--- src/rtl/fetch_unit.sv ---
// rtl/fetch_unit.sv - instruction fetch stage: PC, imem address, prefetch queue
// Redirect flushes the queue and restarts fetch; decode drains via valid/ready.
module fetch_unit #(
  parameter int             N           = 32,
  parameter logic [N-1:0]   RESET_PC    = '0,
  parameter int             QUEUE_DEPTH = 2
) (
  input  logic         clk,
  input  logic         rst,
  output logic [N-1:0] imem_addr,
  input  logic [N-1:0] imem_instr,
  input  logic         redirect_valid,
  input  logic [N-1:0] redirect_pc,
  output logic         out_valid,
  output logic [N-1:0] out_instr,
  output logic [N-1:0] out_pc,
  input  logic         out_ready
);

  localparam int AW = (QUEUE_DEPTH > 1) ? $clog2(QUEUE_DEPTH) : 1;
  localparam int CW = $clog2(QUEUE_DEPTH + 1);

  logic [N-1:0]  fetch_pc_q, fetch_pc_d;
  logic [AW-1:0] rd_ptr_q, rd_ptr_d;
  logic [AW-1:0] wr_ptr_q, wr_ptr_d;
  logic [CW-1:0] count_q, count_d;
  logic [N-1:0]  pc_mem_q    [QUEUE_DEPTH];
  logic [N-1:0]  instr_mem_q [QUEUE_DEPTH];

  logic pop;
  logic push;

  // A full queue may still push when its head leaves in the same cycle.
  assign pop  = (count_q != '0) & out_ready;
  assign push = !redirect_valid & ((count_q < CW'(QUEUE_DEPTH)) | pop);

  always_comb begin
    fetch_pc_d = fetch_pc_q;
    rd_ptr_d   = rd_ptr_q;
    wr_ptr_d   = wr_ptr_q;
    count_d    = count_q;
    if (redirect_valid) begin
      fetch_pc_d = {redirect_pc[N-1:2], 2'b00};
      rd_ptr_d   = '0;
      wr_ptr_d   = '0;
      count_d    = '0;
    end else begin
      if (push) begin
        fetch_pc_d = fetch_pc_q + N'(4);
        wr_ptr_d   = wr_ptr_q + AW'(1);
      end
      if (pop) begin
        rd_ptr_d = rd_ptr_q + AW'(1);
      end
      if (push && !pop) begin
        count_d = count_q + CW'(1);
      end else if (pop && !push) begin
        count_d = count_q - CW'(1);
      end
    end
  end

  always_ff @(posedge clk) begin
    if (rst) begin
      fetch_pc_q <= RESET_PC;
      rd_ptr_q   <= '0;
      wr_ptr_q   <= '0;
      count_q    <= '0;
      for (int i = 0; i < QUEUE_DEPTH; i++) begin
        pc_mem_q[i]    <= '0;
        instr_mem_q[i] <= '0;
      end
    end else begin
      fetch_pc_q <= fetch_pc_d;
      rd_ptr_q   <= rd_ptr_d;
      wr_ptr_q   <= wr_ptr_d;
      count_q    <= count_d;
      if (push) begin
        pc_mem_q[wr_ptr_q]    <= fetch_pc_q;
        instr_mem_q[wr_ptr_q] <= imem_instr;
      end
    end
  end

  assign imem_addr = fetch_pc_q;
  assign out_valid = (count_q != '0);
  assign out_pc    = pc_mem_q[rd_ptr_q];
  assign out_instr = instr_mem_q[rd_ptr_q];

endmodule

--- config.mk ---
export PLATFORM = asap7
export DESIGN_NAME = fetch_unit
export DESIGN_NICKNAME = d
export VERILOG_FILES = /design/src/rtl/fetch_unit.sv
export SDC_FILE = /design/constraint.sdc
export NUM_CORES = 1
export LEC_CHECK = 0
export ABC_AREA = 0
export BUFFER_PORTS_ARGS = -buffer_cell BUFx3_ASAP7_75t_R
export CORE_MARGIN = 1
export CORE_UTILIZATION = 60
export CORNER = WC
export CTS_BUF_LIST = BUFx4_ASAP7_75t_R BUFx8_ASAP7_75t_R
export DETAILED_ROUTE_END_ITERATION = 12
export PLACE_DENSITY = 0.86
export SLEW_MARGIN = 20
export SYNTH_ARGS = -nofsm -noshare
export SYNTH_HDL_FRONTEND = slang
export SYNTH_SLANG_ARGS = --single-unit
--- constraint.sdc ---
# times in ps, capacitances in fF
create_clock -name clk -period 912 [get_ports clk]
set_clock_uncertainty 15 [all_clocks]
set_input_delay 91.2 -clock clk [delete_from_list [all_inputs] [get_ports clk]]
set_output_delay 91.2 -clock clk [all_outputs]
set_load 1 [all_outputs]
==> results of run 1 <==
## stage by stage
| stage | utilization, % | instances | hold slack, ps |
|---|---|---|---|
| after floorplan | - | 922 | 62.9 |
| after global placement | 65.8 | 1062 | 65.8 |
| after detailed placement | 65.8 | 1062 | 66.3 |
| after CTS | 69.5 | 1126 | 4.85 |
| after global routing | 69.8 | 1129 | 0.165 |
| final | 69.8 | 1129 | 10.0 |
## power by group through the flow
stage,Combinational [W],Sequential [W],Clock (W)
detailed placement,0.0000522,0.000187,0
CTS,0.0000543,0.000181,0.000124
global placement,0.0000518,0.000187,0
finish,0.0000548,0.000181,0.000123
global route,0.0000574,0.000181,0.000129
floorplan,0.0000412,0.000183,0
## tightest hold or removal path: stages
cell	delay (ps)
BUFx3	21
NAND2x1	12
OA21x2	25
NOR2x1	11
## kinds of logic after synthesis
| family | count (synthesis) | share of synthesized area, % |
|---|---|---|
| AO/OA/AOI/OAI | 275 | 26.9 |
| XOR/XNOR | 13 | 1.86 |
| buffers and inverters | 262 | 13.7 |
| flip-flops | 159 | 40.8 |
| other | 1 | 0.0385 |
| AND/OR/NAND/NOR | 209 | 16.7 |
## flip-flops by register name (all words and copies together) (netlist names), named ones only
signal       flops
instr_mem_q     64
pc_mem_q        60
imem_addr       30
count_q          2
rd_ptr_q         1
wr_ptr_q         1
## metal layers
layer	routed length (microns)	vias to the layer above	track usage (%)
M3	1110	592	22.4
M4	291	94	3.56
M5	89	0	3.22
M7	0	-	0
M1	-	3229	-
M2	805	4395	25.8
M6	0	0	0
## worst max-delay path by stage
stage	startpoint	end	slack [ps]	cells past startpoint
6_report	flop	out_instr[31]	265	6
4_1_cts	flop	out_pc[4]	260	4
3_3_place_gp	rst	instr_mem_q[1][4]	235	7
5_1_grt	flop	out_instr[26]	250	6
3_5_place_dp	rst	instr_mem_q[1][6]	230	7
2_1_floorplan	imem_addr[5]	imem_addr[31]	418	7
## placed cells by master (no fill, tap or decap), types with 10 or more instances in the layout
cell / netlist / routed
BUFx2: 123 / 43
INVx1: 130 / 129
OR2x2: 10 / 10
BUFx8: 0 / 21
OAI21x1: 39 / 39
OAI22x1: 30 / 30
OR4x1: 17 / 17
NAND2x1: 74 / 74
AND2x2: 15 / 15
BUFx3: 7 / 162
OA21x2: 102 / 102
DFFHQNx1: 159 / 157
NOR2x1: 18 / 18
AO21x1: 41 / 40
OR3x1: 53 / 53
AO32x1: 41 / 41
XNOR2x2: 11 / 11
## what timing repair did
action | 4_1_cts | 5_1_grt
hold buffers | 33 | 1
hold endpoints to repair | 65 | 1
gates resized for setup | 0 | 0
## area by class of cell
class / count / share of cell area (%)
inverter: 130 / 4.41
timing repair buffer: 208 / 13.9
sequential: 159 / 35.9
multi-input combinational: 497 / 39.9
clock inverter: 9 / 0.542
tap: 100 / 2.26
clock buffer: 22 / 2.92
tie: 4 / 0.135
==> impl_metrics.env, run 1 <==
export IMPL_p_clk_share_pct=34.4
export IMPL_h_tree_depth=4
export IMPL_crit_required_ps=806
export IMPL_clk_latency_ps=116
export IMPL_root_buffer="BUFx4"
export IMPL_grt_total_usage_pct=11.3
export IMPL_layout_drive_gt1_share_pct=37.6
export IMPL_rows=50
export IMPL_setup_ws_ps=265
export IMPL_path_max_fanout=46
export IMPL_synth_top_area_cell="DFFHQNx1"
export IMPL_dp_hpwl_microns=1510
export IMPL_leakagePower_nw=1770
export IMPL_synth_top_cell_area_share_pct=40.8
export IMPL_placed_area_sq_um=122
export IMPL_core_area_sq_um=185
export IMPL_syn_inst=919
export IMPL_syn_area_sq_um=114
export IMPL_cp_start_kind="flop"
export IMPL_worst_path_max_delay_cell="DFFHQNx3"
export IMPL_register_area_sq_um=46.4
export IMPL_drt_iter0_markers=246
export IMPL_totalWireLength_microns=2290
export IMPL_path_buf_inv=4
export IMPL_grt_overflow=0
export IMPL_grt_max_degree=49
export IMPL_r2r_end="imem_addr[30]"
export IMPL_fp_dieH_microns=15.8
export IMPL_via_per_inst=7.36
export IMPL_dr_total_vias=8310
export IMPL_drc=0
export IMPL_fin_nets=1085
export IMPL_cts_made_buffers=17
export IMPL_multiInputGateArea_sq_um=51.6
export IMPL_crit_family="buffers and inverters"
export IMPL_sw_frac_of_total_pct=24.7
export IMPL_ios=165
export IMPL_max_freq_ghz=1.55
export IMPL_wire_per_inst_microns=2.03
export IMPL_drv_slew=0
export IMPL_fillCellCount=964
export IMPL_synth_area_top_cells="DFFHQNx1, OA21x2, BUFx2"
export IMPL_cts_tree="built"
export IMPL_fin_tns_setup_ps=0
export IMPL_gp_congestion=0.536
export IMPL_power_frac_comb_pct=15.3
export IMPL_hold_depth=4
export IMPL_postRouteAntennaNets=0
export IMPL_synthTopCellsByCount="DFFHQNx1, INVx1, BUFx2, OA21x2, NAND2x1"
export IMPL_die_w_microns=15.8
export IMPL_endpoint_kind="primary output"
export IMPL_min_period_over_period_pct=70.9
export IMPL_seqPwrFrac_pct=50.4
export IMPL_ys_warn_count=1
export IMPL_arrival_ps=541
export IMPL_worstPathCellList="BUFx12, BUFx12f, BUFx6f, NAND2x1, OA21x2, BUFx3"
export IMPL_finalPower_w=0.000359
export IMPL_crit_path_max_incr_delay_ps=142
export IMPL_grt_pass1_vias=7584
export IMPL_drt_first_pass_iters=4
export IMPL_tightestPinTransition_ps=213
export IMPL_r2r_start="imem_addr[10]"
export IMPL_switchingPower_w=0.0000886
export IMPL_cts_setup_buffers=0
export IMPL_grt_pass1_wl_microns=3630
export IMPL_clock_path_buffers=2
export IMPL_final_min_clock_period_ps=647
export IMPL_finalSetupViolCount=0
export IMPL_status="finished clean"
export IMPL_syn_to_final_growth_pct=13.8
export IMPL_fin_area_sq_um=129
export IMPL_worstHoldEndpoint="imem_addr[7]"
export IMPL_hold_class="in -> reg"
export IMPL_synth_ff_type="DFFHQNx1"
export IMPL_synth_most_common_cell="DFFHQNx1"
export IMPL_ys_ff_latch=159
export IMPL_ys_seq_area_share_pct=40.8
export IMPL_pre_cts_slack_ps=230
export IMPL_hold_start="redirect_pc[7]"
export IMPL_ys_async_sr_fraction_pct=0
export IMPL_ys_types=30
export IMPL_drv_cap=0
export IMPL_finalHoldViolCount=0
export IMPL_cellInternalPower_w=0.000268
export IMPL_dieArea_sq_um=248
export IMPL_n_antenna_cell=0
export IMPL_start_util_pct=61.3
export IMPL_timing_worst_setup_path_type="reg -> out"
export IMPL_slew_headroom_pct=33.3
export IMPL_r2r_setup_slack_ps=338
export IMPL_port_buffers=158
export IMPL_clk_pin_slew_ps=25
export IMPL_r2r_cells=5
export IMPL_peakVddDrop_mv=1.09
export IMPL_syn_area_per_cell_sq_um=0.124
export IMPL_powerDensity_mw_per_mm2=2780
export IMPL_clock_sinks=159
export IMPL_rsz0062_at_grt="false"
No activity file was read; power rests on OpenSTA's default activity.
==> inputs of run 2 (changes only) <==
--- a/config.mk
+++ b/config.mk
@@ -5,14 +5,14 @@
 export SDC_FILE = /design/constraint.sdc
 export NUM_CORES = 1
 export LEC_CHECK = 0
-export ABC_AREA = 0
+export ABC_AREA = 1
 export BUFFER_PORTS_ARGS = -buffer_cell BUFx3_ASAP7_75t_R
 export CORE_MARGIN = 1
-export CORE_UTILIZATION = 60
+export CORE_UTILIZATION = 58
 export CORNER = WC
 export CTS_BUF_LIST = BUFx4_ASAP7_75t_R BUFx8_ASAP7_75t_R
 export DETAILED_ROUTE_END_ITERATION = 12
-export PLACE_DENSITY = 0.86
+export PLACE_DENSITY = 0.84
 export SLEW_MARGIN = 20
 export SYNTH_ARGS = -nofsm -noshare
 export SYNTH_HDL_FRONTEND = slang
==> constraint.sdc (replaced) <==
# times in ps, capacitances in fF
create_clock -name clk -period 670 [get_ports clk]
set_clock_uncertainty 15 [all_clocks]
set_input_delay 67 -clock clk [delete_from_list [all_inputs] [get_ports clk]]
set_output_delay 67 -clock clk [all_outputs]
set_load 1 [all_outputs]
==> run 2 against run 1 <==
Compared with the run above: clock-buffer cell count is 3 lower; utilization up 1.1 points; final area rose by 6.0%; synthesized area up 1.2%; clock power increased by 39%; global-route usage about the same; critical path type unchanged; wire length grew 3.3%; critical endpoint is now out_pc[21]; non-clock buffer count up 76.
==> impl_metrics.env, run 2 <==
export IMPL_arrival_ps=493
export IMPL_r2r_end="pc_mem_q[0][20]"
export IMPL_synthSimpleGateAreaFrac_pct=15.7
export IMPL_fin_nets=1180
export IMPL_dieArea_sq_um=258
export IMPL_drt_first_pass_iters=3
export IMPL_dp_hpwl_microns=1530
export IMPL_final_min_clock_period_ps=575
export IMPL_grt_max_degree=63
export IMPL_r2r_cells=6
export IMPL_finalHoldViolCount=0
export IMPL_fin_tns_setup_ps=0
export IMPL_synthTopCellsByCount="INVx1, DFFHQNx1, BUFx2, NOR2x1, AO21x1"
export IMPL_h_tree_depth=4
export IMPL_grt_pass1_wl_microns=3820
export IMPL_endpoint="out_pc[21]"
export IMPL_synth_top_area_cell="DFFHQNx1"
export IMPL_postRouteAntennaNets=0
export IMPL_finalSetupViolCount=0
export IMPL_cts_resized=0
export IMPL_synth_comb_area_leader="compound AO/OA/AOI/OAI gates"
export IMPL_ys_warn_count=1
export IMPL_totalWireLength_microns=2370
export IMPL_core_area_sq_um=193
export IMPL_cts_tree="built"
export IMPL_final_util_pct=70.9
export IMPL_layout_common_cells="INVx1, BUFx3, DFFHQNx1"
export IMPL_setup_ws_ps=95.4
export IMPL_crit_family="flip-flops"
export IMPL_min_period_over_period_pct=85.8
export IMPL_timing_worst_setup_path_type="reg -> out"
export IMPL_clock_path_buffers=2
export IMPL_synth_xor_area_share_pct=0.419
export IMPL_register_area_sq_um=46.4
export IMPL_ys_seq_area_share_pct=40.4
export IMPL_multiInputGateArea_sq_um=51.7
export IMPL_drv_cap=0
export IMPL_synth_top_cell_area_share_pct=40.4
export IMPL_layoutNonFillerInstCount=1227
export IMPL_r2r_start="count_q[1]"
export IMPL_ys_types=30
export IMPL_cts_hold_buf=112
export IMPL_worst_path_max_delay_cell="DFFHQNx3"
export IMPL_grt_overflow=0
export IMPL_root_buffer="BUFx4"
export IMPL_cp_start_kind="flop"
export IMPL_rsz0062_at_grt="false"
export IMPL_slew_headroom_pct=24.7
export IMPL_synth_area_top_cells="DFFHQNx1, BUFx2, NOR2x1"
export IMPL_top_register="instr_mem_q"
export IMPL_synth_most_common_cell="INVx1"
export IMPL_grt_pass1_vias=7984
export IMPL_fp_dieH_microns=16.1
export IMPL_leakagePower_nw=1720
export IMPL_clk_pin_slew_ps=27
export IMPL_via_per_inst=6.96
export IMPL_n_antenna_cell=0
export IMPL_powerDensity_mw_per_mm2=3540
export IMPL_ys_async_sr_fraction_pct=0
export IMPL_synthAdderAreaFrac_pct=0
export IMPL_path_max_fanout=40
export IMPL_syn_area_per_cell_sq_um=0.123
export IMPL_crit_path_max_incr_delay_ps=145
export IMPL_synth_ff_type="DFFHQNx1"
export IMPL_fillCellCount=914
export IMPL_syn_to_final_growth_pct=19.3
export IMPL_tightestPinTransition_ps=241
export IMPL_status="finished clean"
export IMPL_cp_num_cells=4
export IMPL_ios=165
export IMPL_wire_per_inst_microns=1.93
export IMPL_gp_congestion=0.534
export IMPL_largest_reg_flops=64
export IMPL_syn_inst=931
export IMPL_drv_slew=0
export IMPL_max_freq_ghz=1.74
export IMPL_drt_iter0_markers=171
export IMPL_start_util_pct=59.4
export IMPL_pre_cts_slack_ps=158
export IMPL_r2r_setup_slack_ps=149
export IMPL_cts_made_buffers=17
export IMPL_ys_ff_latch=159
export IMPL_clock_sinks=159
export IMPL_endpoint_kind="primary output"
export IMPL_cts_setup_buffers=0
export IMPL_port_buffers=158
export IMPL_clk_latency_ps=116
export IMPL_dr_total_vias=8539
export IMPL_worstPathCellList="BUFx5, NOR2x1, AO21x1, BUFx3"
export IMPL_grt_total_usage_pct=11.3
export IMPL_dp_cells=1081
export IMPL_rows=51
export IMPL_layout_drive_gt1_share_pct=38.9
export IMPL_crit_required_ps=588
export IMPL_mostFrequentLayoutCell="INVx1"
export IMPL_peakVddDrop_mv=1.51
export IMPL_drc=0
export IMPL_path_buf_inv=2
export IMPL_hold_class="in -> reg"
export IMPL_die_w_microns=16.1
export IMPL_synth_compound_area_share_pct=28.9
export IMPL_syn_area_sq_um=115
## run 2: worst min path at each step
stage | start | end | slack, ps | cells past startpoint
after floorplan | redirect_pc[19] | imem_addr[19] | 62 | 2
after global placement | instr_mem_q[0][27] | instr_mem_q[0][27] | 79 | 2
after detailed placement | instr_mem_q[0][4] | instr_mem_q[0][4] | 79 | 2
after CTS | rst | imem_addr[25] | 0.1 | 2
after global routing | redirect_valid | count_q[1] | 9 | 4
final | redirect_valid | count_q[1] | 14 | 4
## run 2: metrics by stage
step	cell area (sq um)	hold slack (ps)	total power [W]
final	137	14.1	0.000485
after global routing	137	9.20	0.000496
after CTS	137	0.118	0.000485
after detailed placement	124	79.1	0.000312
after global placement	124	78.8	0.000311
after floorplan	115	62.2	0.000291
## run 2: cell type report
type,instances,share of cell area (%)
Clock buffer,19,2.37
Timing Repair Buffer,284,16.9
Tap cell,102,2.17
Multi-Input combinational cell,477,37.8
Sequential cell,159,33.9
Clock inverter,13,1.36
Tie cell,4,0.128
Inverter,169,5.47
## run 2: worst reg2reg max path: stages (launching register included)
cell and delay, ps:
DFFHQNx1 101, NOR2x2 42, NOR2x1 45, NAND2x2 32, NOR2x2 105, BUFx2 102, AO22x2 57
## run 2: power by group
group | leakage, nW | switching (W) | internal, W | total [W]
sequential | 419 | 0.00000621 | 0.000232 | 0.000239
clock | 82.3 | 0.0000890 | 0.0000824 | 0.000171
combinational | 1220 | 0.0000349 | 0.0000378 | 0.0000740
## run 2: routing by layer
layer | vias up | GRT usage [%] | wire (microns)
M4 | 92 | 3.15 | 262
M3 | 555 | 22.8 | 1160
M1 | 3384 | - | -
M2 | 4508 | 25.2 | 860
M5 | 0 | 3.74 | 88
M7 | - | 0 | 0
M6 | 0 | 0 | 0
## run 2: cell families (layout without fill, tap and decap cells)
logic type	after synthesis	count (layout)
xor gates and xnor gates	3	3
DFF	159	159
other	1	4
buffers and inverters	294	485
AOI/OAI and AO/OA	284	284
and+or+nand+nor	190	190
==> inputs of run 3 (changes only) <==
--- a/config.mk
+++ b/config.mk
@@ -8,11 +8,11 @@
 export ABC_AREA = 1
 export BUFFER_PORTS_ARGS = -buffer_cell BUFx3_ASAP7_75t_R
 export CORE_MARGIN = 1
-export CORE_UTILIZATION = 58
+export CORE_UTILIZATION = 43
 export CORNER = WC
 export CTS_BUF_LIST = BUFx4_ASAP7_75t_R BUFx8_ASAP7_75t_R
 export DETAILED_ROUTE_END_ITERATION = 12
-export PLACE_DENSITY = 0.84
+export PLACE_DENSITY = 0.66
 export SLEW_MARGIN = 20
 export SYNTH_ARGS = -nofsm -noshare
 export SYNTH_HDL_FRONTEND = slang
==> run 3 against run 2 <==
Compared with the run above: cell count increased by 2.6%; die area increased by 30%; sequential power hardly changed; critical path depth unchanged; flip-flop and latch count unchanged; non-clock buffer count is 14 higher; critical path type unchanged; sequential share of layout area shrank 0.52 points; final area increased by 1.6%; worst setup slack got worse by 20 ps; clock power increased by 3%.
==> impl_metrics.env, run 3 (synthesis gave the netlist of run 2 again) <==
export IMPL_status="finished clean"
export IMPL_layout_common_cells="INVx1, BUFx3, DFFHQNx1"
export IMPL_dp_hpwl_microns=1640
export IMPL_drv_cap=0
export IMPL_clk_pin_slew_ps=29
export IMPL_hold_class="in -> reg"
export IMPL_syn_to_final_growth_pct=21.2
export IMPL_leakagePower_nw=1750
export IMPL_core_area_sq_um=264
export IMPL_endpoint_kind="primary output"
export IMPL_max_freq_ghz=1.68
export IMPL_path_max_fanout=40
export IMPL_dr_total_vias=8505
export IMPL_drt_first_pass_iters=3
export IMPL_grt_pass1_vias=8096
export IMPL_drc=0
export IMPL_clk_latency_ps=120
export IMPL_fin_tns_setup_ps=0
export IMPL_dieArea_sq_um=336
export IMPL_powerDensity_mw_per_mm2=3520
export IMPL_largest_reg_flops=64
export IMPL_grt_max_degree=63
export IMPL_via_per_inst=6.76
export IMPL_fin_nets=1194
export IMPL_min_period_over_period_pct=88.8
export IMPL_timing_worst_setup_path_type="reg -> out"
export IMPL_layout_drive_gt1_share_pct=39.7
export IMPL_rsz0062_at_grt="false"
export IMPL_final_util_pct=52.7
export IMPL_crit_required_ps=588
export IMPL_postRouteAntennaNets=0
export IMPL_rows=60
export IMPL_totalWireLength_microns=2510
export IMPL_h_tree_depth=4
export IMPL_tightestPinTransition_ps=228
export IMPL_die_w_microns=18.3
export IMPL_start_util_pct=43.5
export IMPL_slew_headroom_pct=28.7
export IMPL_port_buffers=158
export IMPL_clock_path_buffers=2
export IMPL_final_min_clock_period_ps=595
export IMPL_ios=165
export IMPL_cts_made_buffers=17
export IMPL_grt_total_usage_pct=9.04
export IMPL_root_buffer="BUFx4"
export IMPL_cts_tree="built"
export IMPL_n_antenna_cell=0
export IMPL_arrival_ps=513
export IMPL_grt_overflow=0
export IMPL_grt_pass1_wl_microns=4000
export IMPL_mostFrequentLayoutCell="INVx1"
export IMPL_wire_per_inst_microns=1.99
export IMPL_peakVddDrop_mv=1.54
export IMPL_top_register="instr_mem_q"
export IMPL_finalSetupViolCount=0
export IMPL_finalHoldViolCount=0
export IMPL_fp_dieH_microns=18.3
export IMPL_drt_iter0_markers=145
export IMPL_clock_sinks=159
export IMPL_drv_slew=0
export IMPL_cts_setup_buffers=0
export IMPL_cp_start_kind="flop"
export IMPL_gp_congestion=0.535
-- run 3: cell count changes in the layout (fill, tap and decap cells not counted), sizes merged --
cell and change:
INV -1, BUF +13, CKINVDC +2
-- run 3: layout make-up --
class | instances | area [sq um]
sequential | 159 | 46.4
clock buffer | 18 | 3.08
tap | 120 | 3.50
fill | 1449 | 125
multi-input combinational | 477 | 51.7
tie | 4 | 0.175
timing repair buffer | 298 | 24.3
inverter | 169 | 7.49
clock inverter | 14 | 2.48
-- run 3: power by group --
group / internal (W) / total [W] / leakage (nW) / switching, W
clock: 0.0000807 / 0.000176 / 84.0 / 0.0000956
sequential: 0.000232 / 0.000239 / 419 / 0.00000644
combinational: 0.0000386 / 0.0000749 / 1240 / 0.0000350
-- run 3: repair_timing --
action,CTS,global route
hold buffers,124,0
gates resized for setup,0,0
hold endpoints to repair,95,0
-- run 3: worst max-delay path, cell delays in order (launching register included) --
cell	delay, ps
DFFHQNx3	188
BUFx2	105
NOR2x1	30
AO21x1	37
BUFx3	28
-- run 3: metal layers --
metal	share of wire [%]	up-vias	global-route usage, %	routed length (microns)
M1	-	3412	-	-
M2	42	4588	21.2	1050
M3	48	417	18.1	1200
M4	7.1	88	2.40	177
M5	3.2	0	2.37	79
M6	0	0	0	0
M7	0	-	0	0
-- run 3: path summary, 6_finish.rpt --
| path | start | endpoint | slack (ps) | cells after the start |
|---|---|---|---|---|
| worst max-delay path | flop | out_instr[31] | 75 | 4 |
| worst min-delay path | redirect_pc[3] | imem_addr[3] | 12 | 4 |
| worst max register to register | count_q[1] | pc_mem_q[1][10] | 172 | 6 |
| worst min register to register | pc_mem_q[0][24] | pc_mem_q[0][24] | 80 | 2 |
-- run 3: metrics by stage --
step                cells  cell area [sq um]  power, W  setup slack, ps  hold slack (ps)
floorplan             934                115  0.000291              278             62.2
global placement     1103                125  0.000313              180             79.2
detailed placement   1103                125  0.000313              181             79.3
CTS                  1259                139  0.000492             71.6             8.68
global route         1259                139  0.000504             51.8             4.67
finish               1259                139  0.000490             75.2             11.7
